==> config.mk <==
export PLATFORM = asap7
export DESIGN_NAME = alu_master
export DESIGN_NICKNAME = d
export VERILOG_FILES = /design/src/rtl/alu_master.sv
export SDC_FILE = /design/constraint.sdc
export NUM_CORES = 1
export LEC_CHECK = 0
export BUFFER_PORTS_ARGS = -buffer_cell BUFx2_ASAP7_75t_R
export CORE_AREA = 1 1 9.2 11
export CORNER = TC
export CTS_BUF_LIST = BUFx4_ASAP7_75t_R
export CTS_CLUSTER_DIAMETER = 25
export DETAILED_ROUTE_END_ITERATION = 8
export DIE_AREA = 0 0 10.2 12
export GPL_TIMING_DRIVEN = 0
export PLACE_DENSITY = 0.9
export SETUP_SLACK_MARGIN = 30.0
export SLEW_MARGIN = 20
export SYNTH_ARGS = -nofsm -noshare
export SYNTH_HDL_FRONTEND = slang
export SYNTH_SLANG_ARGS = --single-unit
==> constraint.sdc <==
# times in ps, capacitances in fF
create_clock -name clk -period 287 [get_ports clk]
set_clock_uncertainty 5 [all_clocks]
set_input_delay 57.4 -clock clk [delete_from_list [all_inputs] [get_ports clk]]
set_output_delay 57.4 -clock clk [all_outputs]
set_load 5 [all_outputs]
==> src/rtl/alu_master.sv <==
// Command-to-ALU sequencer: accepts one command, drives the selected ALU bank,
// waits RESULT_WAIT cycles, clears any ALU interrupt and returns one response.
module alu_master #(
    parameter int unsigned RESULT_WAIT = 2
) (
    input  logic       clk,
    input  logic       rst,
    input  logic       cmd_valid,
    output logic       cmd_ready,
    input  logic       cmd_mode_a,
    input  logic       cmd_mode_b,
    input  logic [1:0] cmd_op_a,
    input  logic [1:0] cmd_op_b,
    input  logic [7:0] cmd_in_a,
    input  logic [7:0] cmd_in_b,
    output logic       alu_enable,
    output logic       alu_enable_a,
    output logic       alu_enable_b,
    output logic [1:0] alu_op_a,
    output logic [1:0] alu_op_b,
    output logic [7:0] alu_in_a,
    output logic [7:0] alu_in_b,
    output logic       alu_irq_clr,
    input  logic       alu_irq,
    input  logic [7:0] alu_out,
    output logic       rsp_valid,
    input  logic       rsp_ready,
    output logic [7:0] rsp_data,
    output logic       rsp_irq,
    output logic       rsp_err,
    output logic       busy
);

    typedef enum logic [2:0] {S_IDLE, S_ISSUE, S_WAIT, S_CLEAR, S_RESP} state_t;

    typedef struct packed {
        logic       mode_a;
        logic       mode_b;
        logic [1:0] op_a;
        logic [1:0] op_b;
        logic [7:0] in_a;
        logic [7:0] in_b;
    } cmd_t;

    localparam logic [3:0] WAIT_LOAD = 4'(RESULT_WAIT - 1);

    state_t     state, state_nxt;
    cmd_t       cmd_q, cmd_in, cmd_src;
    logic [3:0] cnt, cnt_nxt;
    logic       irq_flag, irq_flag_nxt;
    logic [7:0] rsp_data_nxt;
    logic       rsp_irq_nxt, rsp_err_nxt;
    logic       accept, single_mode, irq_seen, drive_nxt;

    assign cmd_in      = {cmd_mode_a, cmd_mode_b, cmd_op_a, cmd_op_b, cmd_in_a, cmd_in_b};
    assign accept      = (state == S_IDLE) && cmd_valid;
    assign single_mode = cmd_mode_a ^ cmd_mode_b;
    assign irq_seen    = irq_flag | alu_irq;
    assign drive_nxt   = (state_nxt == S_ISSUE) || (state_nxt == S_WAIT);
    // Outputs are registered from the next state, so on the accept edge the
    // ALU drive has to come straight from the command inputs.
    assign cmd_src     = (state == S_IDLE) ? cmd_in : cmd_q;

    always_comb begin
        // NOTE: every signal assigned here gets a default first so no path
        // leaves it unassigned and no latch is inferred.
        state_nxt    = state;
        cnt_nxt      = cnt;
        irq_flag_nxt = irq_flag;
        rsp_data_nxt = rsp_data;
        rsp_irq_nxt  = rsp_irq;
        rsp_err_nxt  = rsp_err;

        case (state)
            S_IDLE: begin
                if (accept) begin
                    irq_flag_nxt = 1'b0;
                    if (single_mode) begin
                        state_nxt = S_ISSUE;
                    end else begin
                        state_nxt    = S_RESP;
                        rsp_data_nxt = 8'h00;
                        rsp_irq_nxt  = 1'b0;
                        rsp_err_nxt  = 1'b1;
                    end
                end
            end
            S_ISSUE: begin
                irq_flag_nxt = irq_seen;
                cnt_nxt      = WAIT_LOAD;
                state_nxt    = S_WAIT;
            end
            S_WAIT: begin
                irq_flag_nxt = irq_seen;
                if (cnt == 4'd0) begin
                    rsp_data_nxt = alu_out;
                    rsp_irq_nxt  = irq_seen;
                    rsp_err_nxt  = 1'b0;
                    state_nxt    = irq_seen ? S_CLEAR : S_RESP;
                end else begin
                    cnt_nxt = cnt - 4'd1;
                end
            end
            S_CLEAR: state_nxt = S_RESP;
            S_RESP: begin
                if (rsp_ready) begin
                    state_nxt    = S_IDLE;
                    rsp_data_nxt = 8'h00;
                    rsp_irq_nxt  = 1'b0;
                    rsp_err_nxt  = 1'b0;
                end
            end
            default: state_nxt = S_IDLE;
        endcase
    end

    always_ff @(posedge clk) begin
        // NOTE: sequential state uses non-blocking assignments so every
        // register samples pre-edge values regardless of statement order.
        if (rst) begin
            state        <= S_IDLE;
            cnt          <= 4'd0;
            irq_flag     <= 1'b0;
            cmd_q        <= '0;
            cmd_ready    <= 1'b1;
            busy         <= 1'b0;
            alu_enable   <= 1'b0;
            alu_enable_a <= 1'b0;
            alu_enable_b <= 1'b0;
            alu_op_a     <= 2'd0;
            alu_op_b     <= 2'd0;
            alu_in_a     <= 8'h00;
            alu_in_b     <= 8'h00;
            alu_irq_clr  <= 1'b0;
            rsp_valid    <= 1'b0;
            rsp_data     <= 8'h00;
            rsp_irq      <= 1'b0;
            rsp_err      <= 1'b0;
        end else begin
            state        <= state_nxt;
            cnt          <= cnt_nxt;
            irq_flag     <= irq_flag_nxt;
            if (accept) cmd_q <= cmd_in;
            cmd_ready    <= (state_nxt == S_IDLE);
            busy         <= (state_nxt != S_IDLE);
            alu_enable   <= drive_nxt;
            alu_enable_a <= drive_nxt & cmd_src.mode_a;
            alu_enable_b <= drive_nxt & cmd_src.mode_b;
            alu_op_a     <= drive_nxt ? cmd_src.op_a : 2'd0;
            alu_op_b     <= drive_nxt ? cmd_src.op_b : 2'd0;
            alu_in_a     <= drive_nxt ? cmd_src.in_a : 8'h00;
            alu_in_b     <= drive_nxt ? cmd_src.in_b : 8'h00;
            alu_irq_clr  <= (state_nxt == S_CLEAR);
            rsp_valid    <= (state_nxt == S_RESP);
            rsp_data     <= rsp_data_nxt;
            rsp_irq      <= rsp_irq_nxt;
            rsp_err      <= rsp_err_nxt;
        end
    end

endmodule

==> results.env, run 1 <==
N_FILL_CELL=404
GRT_PASS1_WL_UM=1310
STATUS='completed'
POST_DP_CELL_AREA_SQ_UM=50.14
POST_SYNTH_INSTANCE_AREA_SQ_UM=42.94
FLOORPLAN.DIE.WIDTH_UM=10.20
INSERTEDDIODECOUNT=0
LAYOUT_COMMON_CELLS='84 x BUFx2_ASAP7_75t_R, 65 x DFFHQNx1_ASAP7_75t_R, 45 x INVx1_ASAP7_75t_R'
DETAIL_ROUTE.FIRST_PASS.ITERATIONS=3
POWER.TOTAL_uW=692.5
CRITICAL_PATH.SLOWEST_CELL='DFFHQNx1_ASAP7_75t_R'
MAXSLEWVIOLCOUNT=0
DRT-VIAS-PER-INSTANCE=6.289
SETUP_TNS_PS=0
MULTI_INPUT_AREA_SQ_UM=19.20
SYNTH_CELLS=328
FIRST_GLOBAL_VIAS=3004
WORST_HOLD_PATH_TYPE='in2reg'
FINALWEIGHTEDCONGESTION=0.5669
FINAL_CELL_AREA_SQ_UM=53.26
PART_OF_THE_POWER_IN_THE_CLOCK_NETWORK_PCT=24.8
CLOCK.FMAX_GHz=3.908
ROW_COUNT=36
H-TREE-DEPTH=3
FINAL-SEQ-AREA_SQ_UM=19.26
RSZ_0062_RAISED_AFTER_GLOBAL_ROUTING='true'
POWER.INTERNAL_uW=479.3
SETUP-VIOLATIONS-FINAL=0
WORST_EP_REQUIRED_TIME_PS=331
CTS_ROOT_BUFFER='BUFx4_ASAP7_75t_R'
COMB_POWER_SHARE_PCT=29.0
CTS_SINKS=66
NUMBER_OF_DRC_MARKERS_AFTER_THE_INITIAL_DETAILED_ROUTE_ITERATION=85
SYNTHDISTINCTLIBCELLS=34
NETSWITCHINGPOWER_uW=213.2
ANTENNA_LEFT=0
CRIT_PATH_BUFFERS_INVERTERS=3
WIRELENGTH_UM=826
OVERFLOW=0
CAP_VIOLATIONS=0
SYNTHESIS.NETS=363
ENDPOINT_KIND='flop'
POST-ROUTE-DRC-COUNT=0
SYNTH.AVG_CELL_AREA_SQ_UM=0.1309
CTS.REPORTEDPATHS.CLKPINSLEW_PS=22
CRIT_FAMILY='simple AND/OR/NAND/NOR gates'
HOLD_VIOL_FINAL=0
TOTAL_NUMBER_OF_VIAS=3151
FLOORPLAN.DIE.HEIGHT_UM=12
CELLS_ALONG_THE_CRITICAL_PATH='BUFx6f -> AND2x4 -> BUFx12f -> AND3x4 -> OAI22x1 -> BUFx3 -> AND3x2'
PLACE_WORST_SETUP_SLACK_PS=20.47
MAXIMUM_SINGLE_STAGE_DELAY_ON_THE_CRITICAL_PATH_PS=59
TRACK_USAGE_PCT=8.273
P_LEAK_nW=48.98
TRITONCTS='built'
DETAILED_PLACE_HPWL_UM=576
CLK-INSERTION-DELAY-LATE_PS=62
TIGHTEST_SLEW_PS=62.06
FRACTION_OF_POWER_SPENT_SWITCHING_NETS_PCT=30.78
FP.COREAREA_SQ_UM=79.26
IO_BUFFERS=70
INITIAL_UTILIZATION_PCT=54.18
CTS-BUFFERS-INSERTED=9
TIMING.FINAL.CRIT_PERIOD_PS=255.9
CRITPATHKIND='reg2reg'
YS_SEQ_AREA_SHARE_PCT=44.82
FINAL_LAYOUT_SIZE_SUFFIX_GT1_SHARE_PCT=44.06
MOSTFREQUENTLAYOUTCELL='BUFx2_ASAP7_75t_R'
SETUP.WORST_PATH.START_CLASS='flop'
GRT_START_MAX_NET_PINS=11
TIMING.CRITICAL_PATH.ARRIVAL_PS=299
CRITICAL_PATH_PEAK_FANOUT=5
POWER_FRAC_SEQ_PCT=46.2
ROUTEDWLPERCELL_UM=1.649
IRDROPWORSTVDD_V=0.002980
LAYOUT_SETUP_WS_PS=31.13
RATIO_OF_FINAL_MINIMUM_PERIOD_TO_CLOCK_PERIOD_PCT=89.15
SIGNED_AREA_CHANGE_FROM_THE_SYNTHESIZED_NETLIST_TO_THE_FINAL_LAYOUT_PCT=24.04
NNETSFINAL=459
CLOCKBUFFERDEPTH=2
POWERDENSITY_mW_PER_MM2=13000
DIE_AREA_SQ_UM=122.4
SYNTHESIS.YOSYS.WARNINGS=1
DESIGN.PORTCOUNT=72
NUMBER_OF_SYNTHESIZED_REGISTER_BITS=66
TIMING.MAX_SLEW.REL_SLACK_PCT=80.61
## repair_timing
item                       4_1_cts  5_1_grt
pin swaps                        1        1
setup buffers                    7        7
gates resized for setup          3        4
setup endpoints to repair       37       46
gates cloned                     1        0
hold buffers                     0        0
## flip-flops by register name (all words and copies together) (netlist names), 2 cells and up
| register | flops |
|---|---|
| rsp_data | 8 |
| alu_op_a | 2 |
| cmd_q | 22 |
| cnt | 4 |
| state | 2 |
| alu_op_b | 2 |
| alu_in_a | 8 |
| alu_in_b | 8 |
## power groups by stage
| stage | sequential [mW] | clock (mW) | combinational (mW) |
|---|---|---|---|
| floorplan | 0.330 | 0 | 0.150 |
| global placement | 0.331 | 0 | 0.183 |
| detailed placement | 0.331 | 0 | 0.185 |
| CTS | 0.320 | 0.172 | 0.193 |
| global route | 0.321 | 0.181 | 0.209 |
| finish | 0.320 | 0.171 | 0.201 |
## per-layer routing
layer,track usage [%],routed length (um),vias up
M1,-,-,1277
M2,17.54,293,1615
M3,16.10,391,215
M4,4.055,101,44
M5,3.029,39,0
M6,0,0,0
M7,0,0,-
## path summary, 6_finish.rpt
| kind | startpoint | end | slack (ps) | depth (start not counted) |
|---|---|---|---|---|
| worst max register to register | rsp_valid | alu_in_a[3] | 31 | 7 |
| worst max-delay path | rsp_valid | alu_in_a[3] | 31 | 7 |
| worst min-delay path | cmd_in_b[7] | cmd_q[7] | 22 | 2 |
| worst min register to register | rsp_irq | rsp_irq | 62 | 2 |
## cells in the mapped netlist
cell	count	area share (%)
AOI22x1_ASAP7_75t_R	1	0.34
AO221x1_ASAP7_75t_R	1	0.34
OR4x1_ASAP7_75t_R	2	0.48
NAND2x2_ASAP7_75t_R	1	0.34
BUFx4f_ASAP7_75t_R	1	0.27
AOI21x1_ASAP7_75t_R	6	1.6
OR2x2_ASAP7_75t_R	1	0.20
AND3x1_ASAP7_75t_R	8	1.6
NAND2x1_ASAP7_75t_R	29	5.9
OA21x2_ASAP7_75t_R	1	0.24
OAI22x1_ASAP7_75t_R	1	0.34
AND4x1_ASAP7_75t_R	1	0.24
OR3x1_ASAP7_75t_R	3	0.61
AND2x2_ASAP7_75t_R	9	1.8
BUFx2_ASAP7_75t_R	14	2.4
AO32x1_ASAP7_75t_R	2	0.54
AO211x2_ASAP7_75t_R	1	0.54
XNOR2x2_ASAP7_75t_R	1	0.37
AO21x1_ASAP7_75t_R	34	6.9
AND3x2_ASAP7_75t_R	19	4.5
AO22x1_ASAP7_75t_R	1	0.31
AND3x4_ASAP7_75t_R	1	0.48
BUFx6f_ASAP7_75t_R	7	2.4
AND5x1_ASAP7_75t_R	8	2.2
OA211x2_ASAP7_75t_R	23	6.2
OAI21x1_ASAP7_75t_R	3	0.81
DFFHQNx1_ASAP7_75t_R	66	45
XOR2x2_ASAP7_75t_R	1	0.37
AND2x4_ASAP7_75t_R	1	0.34
BUFx12f_ASAP7_75t_R	1	0.61
INVx1_ASAP7_75t_R	45	4.6
BUFx3_ASAP7_75t_R	2	0.41
NOR2x1_ASAP7_75t_R	32	6.5
OR2x4_ASAP7_75t_R	1	0.27
## per-stage QoR
| stage | hold WS (ps) | utilization (%) | instances |
|---|---|---|---|
| 6_report | 21.62 | 67.20 | 501 |
| 5_1_grt | 17.94 | 67.20 | 501 |
| 4_1_cts | 20.58 | 66.15 | 494 |
| 3_5_place_dp | 62.21 | 63.26 | 470 |
| 3_3_place_gp | 61.31 | 63.26 | 470 |
| 2_1_floorplan | 59.29 | - | 328 |
## logic make-up (layout without fill, tap and decap cells)
| logic type | count (synthesis) | in the layout | synth area share, % |
|---|---|---|---|
| AND/OR/NAND/NOR | 116 | 116 | 25.53 |
| AO/OA/AOI/OAI | 74 | 74 | 18.27 |
| buffers and inverters | 70 | 171 | 10.63 |
| flip-flops | 66 | 66 | 44.82 |
| XOR/XNOR | 2 | 2 | 0.7470 |
## area by class of cell
cell class              instances  share of cell area (%)
flip-flops and latches         66                   36.16
clock buffers                  12                   2.299
plain buffers                  25                   5.365
inverters                      45                   3.696
clock inverters                 4                  0.4380
repair buffers                 85                   12.04
well taps                      72                   3.942
multi-input cells             192                   36.05
(Power assumes the default switching activity.)
==> run 2: changes to the inputs <==
CELL_PAD_IN_SITES_DETAIL_PLACEMENT = 1   (was unset)
CELL_PAD_IN_SITES_GLOBAL_PLACEMENT = 1   (was unset)
CORE_AREA = 1 1 10.2 12.2   (was 1 1 9.2 11)
DIE_AREA = 0 0 11.2 13.2   (was 0 0 10.2 12)
PLACE_DENSITY = 0.91   (was 0.9)
==> run 2 against run 1 <==
Effect of this change: design area rose by 2.0%; critical path type unchanged; largest power group unchanged; critical endpoint is now alu_in_a[0]; sequential power about the same; cell count rose by 3.2%; utilization is 13 points lower; setup slack got worse by 3.4 ps; combinational power is 5% higher; count of clock-buffer cells in the layout stayed put; sequential share of layout area shrank 0.71 points; global-route usage is 0.46 points lower; wire length up 13%; via count about the same.
==> results.env, run 2 (synthesis gave the netlist of run 1 again) <==
FLOORPLAN.DIE.WIDTH_UM=11.20  # +9.8%
WL_M2_UM=357  # +22%
FIRST_GLOBAL_VIAS=3139  # +4.5%
CAP_VIOLATIONS=0  # unchanged
MOSTFREQUENTLAYOUTCELL='BUFx2_ASAP7_75t_R'
OVERFLOW=0  # unchanged
WORST_HOLD_PATH_TYPE='in2reg'
REGMOSTFLOPS='cmd_q'
HOLD_VIOL_FINAL=0  # unchanged
DETAIL_ROUTE.FIRST_PASS.ITERATIONS=4  # +1
ROW_COUNT=41  # +14%
FLOORPLAN.DIE.HEIGHT_UM=13.20  # +10%
DETAILED_PLACE_HPWL_UM=685.5  # +19%
DRT-VIAS-PER-INSTANCE=6.097  # -3.1%
IRDROPWORSTVDD_V=0.003492  # +17%
TIGHTEST_SLEW_PS=61.57  # -0.4930 ps
ENDPOINT_KIND='flop'
RSZ_0062_RAISED_AFTER_GLOBAL_ROUTING='true'
FINALWEIGHTEDCONGESTION=0.5532  # -2.4%
MAXIMUM_SINGLE_STAGE_DELAY_ON_THE_CRITICAL_PATH_PS=59  # about the same
CLOCK.FMAX_GHz=3.857  # -1.3%
CRITICAL_PATH_PEAK_FANOUT=10  # +5
FINAL_UTIL_PCT=53.77  # -13 points
FIN_WORST_HOLD_SLACK_PS=22.21  # +0.5838 ps
SETUP-VIOLATIONS-FINAL=0  # unchanged
CTS_SINKS=66  # unchanged
CTS-BUFFERS-INSERTED=9  # unchanged
M4ROUTEDLENGTH_UM=79  # -22%
GRT_START_MAX_NET_PINS=11  # unchanged
POST_DP_CELL_AREA_SQ_UM=50.43  # +0.58%
INITIAL_UTILIZATION_PCT=42.50  # -12 points
FP.COREAREA_SQ_UM=101.0  # +27%
NUMBER_OF_DRC_MARKERS_AFTER_THE_INITIAL_DETAILED_ROUTE_ITERATION=79  # -7.1%
CRITICAL_PATH.SLOWEST_CELL='DFFHQNx1_ASAP7_75t_R'
FINAL_LAYOUT_SIZE_SUFFIX_GT1_SHARE_PCT=45.29  # +1.2 points
IO_BUFFERS=70  # unchanged
INSERTEDDIODECOUNT=0  # unchanged
MAXSLEWVIOLCOUNT=0  # unchanged
FINAL_CELL_AREA_SQ_UM=54.33  # +2.0%
LAYOUT_COMMON_CELLS='81 x BUFx2_ASAP7_75t_R, 65 x DFFHQNx1_ASAP7_75t_R, 43 x INVx1_ASAP7_75t_R'
WORST_EP_REQUIRED_TIME_PS=331  # about the same
POWER.TOTAL_uW=703.8  # +1.6%
N_FILL_CELL=731  # +81%
NUMBER_OF_FLIP_FLOPS_UNDER_THE_LARGEST_REGISTER_NAME=22  # unchanged
POWERDENSITY_mW_PER_MM2=12960  # -0.37%
TRITONCTS='built'
RATIO_OF_FINAL_MINIMUM_PERIOD_TO_CLOCK_PERIOD_PCT=90.34  # +1.2 points
CLOCKBUFFERDEPTH=2  # unchanged
CTS_ROOT_BUFFER='BUFx4_ASAP7_75t_R'
CLK-INSERTION-DELAY-LATE_PS=62  # about the same
HOLD_BUFFERS=0  # unchanged
CRITICAL_PATH.MOST_COMMON_CELL='BUFx6f_ASAP7_75t_R'
STATUS='completed'
GRT_PASS1_WL_UM=1473  # +12%
ROUTEDWLPERCELL_UM=1.812  # +9.9%
TOTAL_NUMBER_OF_VIAS=3152  # +0.032%
DIE_AREA_SQ_UM=147.8  # +21%
ANTENNA_LEFT=0  # unchanged
MULTI_INPUT_AREA_SQ_UM=19.30  # +0.53%
WIRELENGTH_UM=937  # +13%
TIMING.MAX_SLEW.REL_SLACK_PCT=80.76  # +0.15 points
CTS.REPORTEDPATHS.CLKPINSLEW_PS=22  # about the same
TRACK_USAGE_PCT=7.816  # -0.46 points
SETUP_TNS_PS=0  # unchanged
CRITPATHKIND='reg2reg'
P_LEAK_nW=50.27  # +2.6%
TIMING.FINAL.CRIT_PERIOD_PS=259.3  # +3.415 ps
SIGNED_AREA_CHANGE_FROM_THE_SYNTHESIZED_NETLIST_TO_THE_FINAL_LAYOUT_PCT=26.52
POST-ROUTE-DRC-COUNT=0  # unchanged
M3WIRELENGTH_UM=474  # +21%
TIMING.CRITICAL_PATH.ARRIVAL_PS=303  # +4 ps
DESIGN.PORTCOUNT=72  # unchanged
NNETSFINAL=465  # +1.3%
CELLS_ALONG_THE_CRITICAL_PATH='BUFx6f -> AND2x4 -> BUFx12f -> AND3x4 -> OAI22x1 -> BUFx6f -> AND3x2'
H-TREE-DEPTH=3  # unchanged
SETUP.WORST_PATH.START_CLASS='flop'
FINAL-SEQ-AREA_SQ_UM=19.26  # unchanged
run 2: worst paths after layout:
check	start	endpoint	slack, ps	cells past startpoint
max	rsp_valid	alu_in_a[0]	28	7
min	cmd_in_a[6]	cmd_q[14]	22	2
max reg2reg	rsp_valid	alu_in_a[0]	28	7
min reg2reg	rsp_irq	rsp_irq	61	2
run 2: where the power goes:
part	internal (mW)	switching [mW]	leakage (nW)
sequential	0.306	0.0141	14.8
clock	0.0784	0.0941	1.66
combinational	0.101	0.110	33.8
total	0.486	0.218	50.3
run 2: layer usage:
metal	up-vias	GRT usage [%]	share of wire, %
M6	0	0	0
M4	35	3.310	8.4
M2	1683	15.95	38
M1	1289	-	-
M3	145	16.26	51
M7	-	0	0
M5	0	2.592	2.7
run 2: final cells by class:
class,instances,share of cell area [%]
clock buffer,12,2.254
tap,82,4.402
inverter,45,3.677
buffer,25,5.314
timing repair buffer,91,12.91
clock inverter,4,0.4563
sequential,66,35.45
multi-input combinational,192,35.53
run 2: timing repair:
item | in CTS | in global routing
pin swaps | 1 | 5
gates resized for setup | 5 | 10
gates cloned | 1 | 0
setup buffers | 8 | 12
setup endpoints to repair | 41 | 49
run 2: critical path: cells and delay by family (launching register included):
| family | cells | cell delay, ps |
|---|---|---|
| compound gates | 1 | 30 |
| simple gates | 3 | 76 |
| flops | 1 | 59 |
| buf+inv | 3 | 73 |
run 2: through the flow:
step | setup WS, ps | std cells
floorplan | 33.23 | 328
global placement | 18.79 | 480
detailed placement | 14.97 | 480
CTS | 27.27 | 505
global route | 19.01 | 517
finish | 27.72 | 517
